--- src/rtl/mul_div_pkg.sv ---
// -----------------------------------------------------------------------------
// mul_div_pkg
// Shared definitions for the seq_mul_div iterative multiply/divide unit:
//   - operation codes presented on the 'op' port
//   - FSM state encoding
//   - radix-4 Booth digit values and the window-to-digit mapping
// -----------------------------------------------------------------------------
package mul_div_pkg;

  // Operation codes (op[1] selects divide, op[0] selects unsigned).
  localparam logic [1:0] OP_MUL  = 2'b00;
  localparam logic [1:0] OP_MULU = 2'b01;
  localparam logic [1:0] OP_DIV  = 2'b10;
  localparam logic [1:0] OP_DIVU = 2'b11;

  typedef enum logic [2:0] {
    ST_IDLE    = 3'd0,
    ST_MUL_RUN = 3'd1,
    ST_DIV_RUN = 3'd2,
    ST_DIV_FIX = 3'd3,
    ST_DONE    = 3'd4
  } state_t;

  // Radix-4 Booth digit, range -2..+2.
  typedef logic signed [2:0] booth_digit_t;

  localparam booth_digit_t BOOTH_NEG2 = -3'sd2;
  localparam booth_digit_t BOOTH_NEG1 = -3'sd1;
  localparam booth_digit_t BOOTH_ZERO =  3'sd0;
  localparam booth_digit_t BOOTH_POS1 =  3'sd1;
  localparam booth_digit_t BOOTH_POS2 =  3'sd2;

  // Window {b[2i+1], b[2i], b[2i-1]} -> digit -2*b[2i+1] + b[2i] + b[2i-1].
  function automatic booth_digit_t booth_digit(input logic [2:0] window);
    case (window)
      3'b000, 3'b111: return BOOTH_ZERO;
      3'b001, 3'b010: return BOOTH_POS1;
      3'b011:         return BOOTH_POS2;
      3'b100:         return BOOTH_NEG2;
      default:        return BOOTH_NEG1;  // 3'b101, 3'b110
    endcase
  endfunction

endpackage

--- src/rtl/booth_r4_recode.sv ---
// -----------------------------------------------------------------------------
// booth_r4_recode
// Combinational radix-4 Booth recoder. Turns a 3-bit multiplier window into
// the controls that select the partial product from the multiplicand M:
//   zero -> 0, otherwise (two ? 2M : M), negated when neg.
// Ports:
//   window [2:0] in   multiplier bits {b[2i+1], b[2i], b[2i-1]}
//   neg          out  partial product is subtracted
//   zero         out  partial product is zero
//   two          out  partial product uses 2*M
// -----------------------------------------------------------------------------
module booth_r4_recode
  import mul_div_pkg::*;
(
  input  logic [2:0] window,
  output logic       neg,
  output logic       zero,
  output logic       two
);

  booth_digit_t digit;

  always_comb begin
    digit = booth_digit(window);
    neg   = digit[2];
    zero  = (digit == BOOTH_ZERO);
    two   = (digit == BOOTH_POS2) || (digit == BOOTH_NEG2);
  end

endmodule

--- src/rtl/seq_mul_div.sv ---
// -----------------------------------------------------------------------------
// seq_mul_div
// Iterative multiply/divide unit beside the datapath ALU. lo feeds RZLO/LO,
// hi feeds RZHI/HI.
//   MUL/MULU : radix-4 Booth, WIDTH/2 iterations plus a final digit/write
//              cycle; finished in the cycle starting WIDTH/2+1 edges after
//              accept.
//   DIV/DIVU : non-restoring on magnitudes, WIDTH iterations, one idle count
//              cycle, then DIV_FIX (remainder correction and sign fix-up);
//              finished WIDTH+2 edges after accept.
// Ports:
//   Clock        in   system clock, rising edge
//   clear        in   asynchronous active-low reset
//   abort        in   (MULDIV_ABORT_EN only) cancel a running operation
//   start        in   request, sampled only in IDLE
//   op [1:0]     in   00 MUL, 01 MULU, 10 DIV, 11 DIVU (sampled with start)
//   a, b         in   operands (sampled with start)
//   busy         out  high in MUL_RUN / DIV_RUN / DIV_FIX
//   finished     out  one-cycle completion pulse (DONE state)
//   lo, hi       out  product low/high, or quotient/remainder
//   div_by_zero  out  valid with finished, cleared on next accept
// Optional feature macro: MULDIV_ABORT_EN (adds the abort input).
// -----------------------------------------------------------------------------
module seq_mul_div
  import mul_div_pkg::*;
#(
  parameter int WIDTH = 32
) (
  input  logic             Clock,
  input  logic             clear,
`ifdef MULDIV_ABORT_EN
  input  logic             abort,
`endif
  input  logic             start,
  input  logic [1:0]       op,
  input  logic [WIDTH-1:0] a,
  input  logic [WIDTH-1:0] b,
  output logic             busy,
  output logic             finished,
  output logic [WIDTH-1:0] lo,
  output logic [WIDTH-1:0] hi,
  output logic             div_by_zero
);

  localparam int CNT_W = $clog2(WIDTH + 1);
  localparam int EXT_W = WIDTH + 2;      // operand extended by two bits
  localparam int ACC_W = 2 * WIDTH + 2;  // accumulator width

  logic abort_req;
`ifdef MULDIV_ABORT_EN
  assign abort_req = abort;
`else
  assign abort_req = 1'b0;
`endif

  state_t             state, state_next;
  logic [1:0]         op_q;
  logic [WIDTH-1:0]   a_q, b_q;
  logic [ACC_W-1:0]   acc;       // MUL: running product; DIV: {R, Q}
  logic [ACC_W-1:0]   mcand_sh;  // multiplicand, shifted left 2 per digit
  logic [EXT_W:0]     mplier;    // {b_ext, 0}, shifted right 2 per digit
  logic [CNT_W-1:0]   cnt;

  // ---------------------------------------------------------------------------
  // Operand preparation at accept
  // ---------------------------------------------------------------------------
  logic               op_unsigned, op_is_div, a_neg, b_neg;
  logic [EXT_W-1:0]   a_ext, b_ext;
  logic [ACC_W-1:0]   mcand_init;
  logic [WIDTH-1:0]   a_mag;

  always_comb begin
    op_unsigned = (op == OP_MULU) || (op == OP_DIVU);
    op_is_div   = (op == OP_DIV)  || (op == OP_DIVU);
    a_neg       = !op_unsigned && a[WIDTH-1];
    b_neg       = !op_unsigned && b[WIDTH-1];
    // Unsigned operands get zero extension, so the top Booth window still
    // contributes the +b[WIDTH-1] digit that a plain signed recode would lose.
    a_ext       = {{2{a_neg}}, a};
    b_ext       = {{2{b_neg}}, b};
    mcand_init  = {{WIDTH{a_neg}}, a_ext};
    // MIN still fits: its magnitude is 2^(WIDTH-1) as an unsigned value.
    a_mag       = a_neg ? -a : a;
  end

  // ---------------------------------------------------------------------------
  // Multiply step
  // ---------------------------------------------------------------------------
  logic             rc_neg, rc_zero, rc_two;
  logic [ACC_W-1:0] pp_mag, pp, mul_acc_next;

  booth_r4_recode u_recode (
    .window (mplier[2:0]),
    .neg    (rc_neg),
    .zero   (rc_zero),
    .two    (rc_two)
  );

  always_comb begin
    pp_mag       = rc_two ? (mcand_sh << 1) : mcand_sh;
    pp           = rc_zero ? '0 : (rc_neg ? -pp_mag : pp_mag);
    mul_acc_next = acc + pp;
  end

  // ---------------------------------------------------------------------------
  // Divide step and fix-up
  // ---------------------------------------------------------------------------
  logic             q_unsigned, qa_neg, qb_neg, div_zero;
  logic [WIDTH-1:0] d_mag, q_cur, q_new, quo_s, rem_s, div_lo, div_hi;
  logic [EXT_W-1:0] d_ext, r_cur, r_sh, r_new, rem_fix;

  always_comb begin
    q_unsigned = (op_q == OP_MULU) || (op_q == OP_DIVU);
    qa_neg     = !q_unsigned && a_q[WIDTH-1];
    qb_neg     = !q_unsigned && b_q[WIDTH-1];
    d_mag      = qb_neg ? -b_q : b_q;
    d_ext      = {2'b00, d_mag};

    r_cur      = acc[ACC_W-1:WIDTH];
    q_cur      = acc[WIDTH-1:0];
    r_sh       = {r_cur[EXT_W-2:0], q_cur[WIDTH-1]};
    // Non-restoring: subtract while the partial remainder is non-negative,
    // add back otherwise; the quotient bit is the sign of the result.
    r_new      = r_cur[EXT_W-1] ? (r_sh + d_ext) : (r_sh - d_ext);
    q_new      = {q_cur[WIDTH-2:0], ~r_new[EXT_W-1]};

    rem_fix    = r_cur[EXT_W-1] ? (r_cur + d_ext) : r_cur;
    // MIN / -1 wraps back to MIN here, with remainder 0 and no flag.
    quo_s      = (qa_neg ^ qb_neg) ? -q_cur : q_cur;
    rem_s      = qa_neg ? -rem_fix[WIDTH-1:0] : rem_fix[WIDTH-1:0];

    div_zero   = (b_q == '0);
    div_lo     = div_zero ? '1  : quo_s;
    div_hi     = div_zero ? a_q : rem_s;
  end

  // Product bits above 2*WIDTH and remainder bits above WIDTH are always
  // sign/zero extension and carry no information.
  logic unused_bits;
  assign unused_bits = ^{mul_acc_next[ACC_W-1:2*WIDTH], rem_fix[EXT_W-1:WIDTH]};

  // ---------------------------------------------------------------------------
  // FSM
  // ---------------------------------------------------------------------------
  always_comb begin
    // NOTE: every output of this block is given a default first so that no
    // path leaves one unassigned and infers a latch.
    state_next = state;
    case (state)
      ST_IDLE:    if (start) state_next = op_is_div ? ST_DIV_RUN : ST_MUL_RUN;
      ST_MUL_RUN: if (abort_req)       state_next = ST_IDLE;
                  else if (cnt == '0)  state_next = ST_DONE;
      ST_DIV_RUN: if (abort_req)       state_next = ST_IDLE;
                  else if (cnt == '0)  state_next = ST_DIV_FIX;
      ST_DIV_FIX: state_next = abort_req ? ST_IDLE : ST_DONE;
      ST_DONE:    state_next = ST_IDLE;
      default:    state_next = ST_IDLE;
    endcase
  end

  always_ff @(posedge Clock or negedge clear) begin
    // NOTE: sequential state uses non-blocking assignments so every register
    // samples the pre-edge values regardless of statement order.
    if (!clear) state <= ST_IDLE;
    else        state <= state_next;
  end

  assign busy     = (state == ST_MUL_RUN) || (state == ST_DIV_RUN) ||
                    (state == ST_DIV_FIX);
  assign finished = (state == ST_DONE);

  // ---------------------------------------------------------------------------
  // Datapath
  // ---------------------------------------------------------------------------
  always_ff @(posedge Clock or negedge clear) begin
    if (!clear) begin
      op_q        <= '0;
      a_q         <= '0;
      b_q         <= '0;
      acc         <= '0;
      mcand_sh    <= '0;
      mplier      <= '0;
      cnt         <= '0;
      lo          <= '0;
      hi          <= '0;
      div_by_zero <= 1'b0;
    end else begin
      case (state)
        ST_IDLE: begin
          if (start) begin
            op_q        <= op;
            a_q         <= a;
            b_q         <= b;
            div_by_zero <= 1'b0;
            mcand_sh    <= mcand_init;
            mplier      <= {b_ext, 1'b0};
            if (op_is_div) begin
              acc <= {{EXT_W{1'b0}}, a_mag};
              cnt <= CNT_W'(WIDTH);
            end else begin
              acc <= '0;
              cnt <= CNT_W'(WIDTH / 2);
            end
          end
        end
        ST_MUL_RUN: begin
          if (!abort_req) begin
            acc      <= mul_acc_next;
            mcand_sh <= mcand_sh << 2;
            mplier   <= mplier >> 2;
            if (cnt != '0) begin
              cnt <= cnt - CNT_W'(1);
            end else begin
              // Last digit (top window of the extended multiplier) is folded
              // in on the same edge that publishes the product.
              lo <= mul_acc_next[WIDTH-1:0];
              hi <= mul_acc_next[2*WIDTH-1:WIDTH];
            end
          end
        end
        ST_DIV_RUN: begin
          // The cnt==0 cycle performs no step; it keeps the divide latency
          // at WIDTH+2 edges.
          if (!abort_req && cnt != '0) begin
            acc <= {r_new, q_new};
            cnt <= cnt - CNT_W'(1);
          end
        end
        ST_DIV_FIX: begin
          if (!abort_req) begin
            lo          <= div_lo;
            hi          <= div_hi;
            div_by_zero <= div_zero;
          end
        end
        default: ;
      endcase
    end
  end

endmodule

--- config.mk ---
export PLATFORM = asap7
export DESIGN_NAME = seq_mul_div
export DESIGN_NICKNAME = d
export VERILOG_FILES = /design/src/rtl/mul_div_pkg.sv /design/src/rtl/booth_r4_recode.sv /design/src/rtl/seq_mul_div.sv
export SDC_FILE = /design/constraint.sdc
export NUM_CORES = 1
export LEC_CHECK = 0
export BUFFER_PORTS_ARGS = -buffer_cell BUFx2_ASAP7_75t_R
export CORE_MARGIN = 0.75
export CORE_UTILIZATION = 30
export CORNER = BC
export DETAILED_ROUTE_END_ITERATION = 16
export GPL_TIMING_DRIVEN = 1
export PLACE_DENSITY = 0.47
export SYNTH_ARGS = -nofsm -noshare
export SYNTH_HDL_FRONTEND = slang
export SYNTH_SLANG_ARGS = --single-unit
--- constraint.sdc ---
# times in ps, capacitances in fF
create_clock -name Clock -period 900 [get_ports Clock]
set_clock_uncertainty 5 [all_clocks]
set_input_delay 45 -clock Clock [delete_from_list [all_inputs] [get_ports Clock]]
set_output_delay 45 -clock Clock [all_outputs]
set_load 0.5 [all_outputs]
==> reports/summary.log <==
INFO  global_route   first_pass_grt_wire_length=25300um
INFO  hold_path      hold_path.startpoint=a[5]
INFO  sta            final_hold_viol_count=0
INFO  hold_path      hold_depth=4
INFO  layout         n_fill_cell=8585
INFO  yosys          ys.warnings.count=1
INFO  yosys          synthDistinctLibCells=56
INFO  yosys          mappedNetlistArea=534um2
INFO  yosys          ys_top_cells_by_area=DFFASRHQNx1 (22%), XNOR2x2 (9.0%), AO21x1 (6.1%)
INFO  sta            fmax=1320MHz
INFO  worst_setup_path path_common_cell=OA211x2
INFO  die            die_h=43.7um
INFO  clocking       cts_num_sinks=305
INFO  sta            final.period_utilization=84.0%
INFO  yosys          synth_commonest_cells=AO21x1 (370), BUFx2 (327), DFFASRHQNx1 (305)
INFO  place          portBuffers=135
INFO  clocking       post_cts.resized_instances=0
INFO  layout         fin_nets=4675
INFO  clocking       tritoncts=built
INFO  clocking       total_setup_buffers_inserted_after_cts=0
INFO  sta            worst_slew_pin_slew=261ps
INFO  worst_setup_path path_delay_family=simple AND/OR/NAND/NOR gates
INFO  worst_setup_path criticalPathCategory=register to register
INFO  clocking       h-tree-depth=1
INFO  worst_setup_path worstSetupStartpointType=register
INFO  hold_path      hold_path_class=primary input to register
INFO  die            die_w=43.7um
INFO  yosys          async_reset_ff_share=100%
INFO  place          pre_cts_ws=166ps
INFO  sta            timing.final.setup_violations=0
INFO  drt            drt_iter0_markers=1244
INFO  worst_setup_path reg2reg_to=hi[29]
INFO  worst_setup_path cpPeakStageDelay=81ps
INFO  sta            hold-worst-slack=10.9ps
INFO  yosys          ys_seq_area_share=21.7%
INFO  yosys          syn-mean-instance-area=0.124um2
INFO  clocking       cts_buffers=22
INFO  sta            final.setup.tns=0ps
INFO  yosys          synth_most_common_cell=AO21x1
INFO  die            core-area=1760um2
INFO  clocking       clock_latency=82ps
INFO  drt            dr.pass1.iters=4
INFO  die            floorplan.initialDensity=30.3%
INFO  worst_setup_path critPathArrivalTime=811ps
INFO  die            die_area=1910um2
INFO  clocking       cts_root_buffer=BUFx8
INFO  hold_path      min_to=a_q[5]
INFO  clocking       worst_setup_hold_path_clk_slew=14ps
INFO  yosys          synthesis.instances=4293
INFO  worst_setup_path critical_path.max_fanout=51
INFO  global_route   grtUsageTotal=10.9%
INFO  sta            maxSlewViolCount=0
INFO  drt            remaining_drc_errors=0
INFO  place          hpwlAfterDp=13800um
INFO  global_route   via_count_of_the_first_global_routing_pass=37.0k
INFO  clocking       cts_hold_buf=166
INFO  sta            postLayoutSetupSlackWorst=144ps
INFO  drt            vias=45.1k
INFO  worst_setup_path worst-r2r-cell-count=19
INFO  worst_setup_path critical_path.n_buffers_inverters=1
INFO  outcome        status=completed
INFO  sta            timing.final.crit_period=756ps
INFO  job            max-cap-violations=0
INFO  drt            wire_per_inst=3.64um
INFO  layout         areaGrowthSynthToFinish=6.19%
INFO  drt            routed_wirelength=18200um
INFO  sta            max_transition_margin=18.5%
INFO  layout         antenna-diode-count=0
INFO  layout         drive_above_1_share=38.7%
INFO  clocking       clock_path_buffers=3
INFO  die            rows=155
INFO  worst_setup_path critical_path.slowest_cell=NAND2x2
INFO  yosys          synth_top_area_share=21.7%
INFO  die            floorplan.io_pins=136
INFO  yosys          register_bit_total_from_synthesis=305
INFO  yosys          yosysTopAreaCell=DFFASRHQNx1
INFO  worst_setup_path ff2ff_setup_slack=144ps
INFO  global_route   pin_count_of_the_biggest_net_entering_global_routing=105
INFO  drt            vias_per_cell=9.01
INFO  worst_setup_path setup.worst_path.end_class=register
INFO  worst_setup_path worst_r2r_startpoint=mplier[1]
INFO  drt            detail-route-antenna-nets=0
INFO  yosys          ys.flop_type=DFFASRHQNx1
INFO  place          place.gp.congestion=0.612
INFO  sta            setup_repair_after_global_routing_missed_its_margin=false
INFO  global_route   grt_overflow=0
INFO  worst_setup_path required=954ps
INFO  worst_setup_path cp_cell_sequence=NOR2x1, NAND2x2, NAND2x2, BUFx3, AOI21x1, OR4x1, OR5x1, OR3x2, OA211x2, NOR2x1, XNOR2x2, OR2x2, OR4x1, AO21x1, OA211x2, AND3x1, OAI21x1, OA211x2, AO32x1
-- stage by stage --
stage	std cells	cell area, um2	utilization, %
2_1_floorplan	4597	547	-
3_3_place_gp	4798	545	30.9
3_5_place_dp	4798	545	30.9
4_1_cts	5003	566	32.1
5_1_grt	5004	567	32.1
6_report	5004	567	32.1
-- layer usage --
metal | wire length (um) | GRT usage (%) | vias to the layer above
M3 | 8610 | 21.5 | 2602
M2 | 7580 | 27.4 | 26414
M4 | 1730 | 2.99 | 220
M7 | 0 | 0 | -
M5 | 302 | 1.33 | 0
M6 | 0 | 0 | 0
M1 | - | - | 15837
-- worst max-delay path by stage --
| stage | from | to | slack [ps] | cells past startpoint |
|---|---|---|---|---|
| floorplan | b_q[31] | hi[31] | 249 | 25 |
| global placement | mplier[2] | hi[29] | 175 | 19 |
| detailed placement | mplier[2] | hi[29] | 166 | 19 |
| CTS | mplier[2] | hi[29] | 159 | 19 |
| global route | mplier[2] | hi[29] | 128 | 19 |
| finish | mplier[1] | hi[29] | 144 | 19 |
-- layout by cell type, fill, tap and decap left out, drive strengths merged, types with 88 or more instances in the layout --
| cell type | netlist | routed |
|---|---|---|
| AND2 | 206 | 206 |
| AND3 | 217 | 217 |
| AND4 | 88 | 88 |
| AO21 | 372 | 372 |
| AOI21 | 210 | 210 |
| BUF | 357 | 363 |
| DFFASRHQN | 305 | 305 |
| INV | 220 | 230 |
| MAJ | 94 | 94 |
| NAND2 | 256 | 256 |
| NOR2 | 182 | 182 |
| OA21 | 256 | 256 |
| OA211 | 194 | 194 |
| OAI21 | 112 | 112 |
| OR2 | 168 | 168 |
| OR3 | 180 | 180 |
| TIEHI | 1 | 305 |
| XNOR2 | 307 | 307 |
-- worst reg2reg max path: cells and delay by family (launching register included) --
family / cells / stage delay, ps
and+or+nand+nor: 10 / 432
AOI/OAI and AO/OA: 7 / 159
buffers and inverters: 1 / 57
DFF: 1 / 46
xor gates and xnor gates: 1 / 35
-- registers in the layout, summed over array words and instances (netlist names) --
signal / cells
a_q: 32
acc: 66
b_q: 32
cnt: 6
div_by_zero: 1
hi: 32
lo: 32
mcand_sh: 66
mplier: 34
op_q: 1
state: 3
-- cells by family (layout without fill, tap and decap cells) --
kind of cell	after synthesis	after routing	share of synthesized area, %
other	1	305	0.00820
and+or+nand+nor	1485	1485	26.0
xor gates and xnor gates	371	371	11.2
AOI/OAI and AO/OA	1455	1455	31.8
buffers and inverters	577	596	6.88
adders and majority gates	99	99	2.50
DFF	305	305	21.7
-- final cells by class --
type / instances / area (um2) / share of cell area, %
Clock inverter: 13 / 1.95 / 0.345
Multi-Input combinational cell: 3410 / 381 / 67.3
Timing Repair Buffer: 337 / 25.6 / 4.52
Clock buffer: 26 / 7.52 / 1.33
Sequential cell: 305 / 116 / 20.4
Tap cell: 388 / 11.3 / 2.00
Tie cell: 305 / 13.3 / 2.35
Inverter: 220 / 9.68 / 1.71
Power is left out: the tool's default activity adds up to more than one toggle a clock period on the data nets, which glitch-free logic cannot reach.
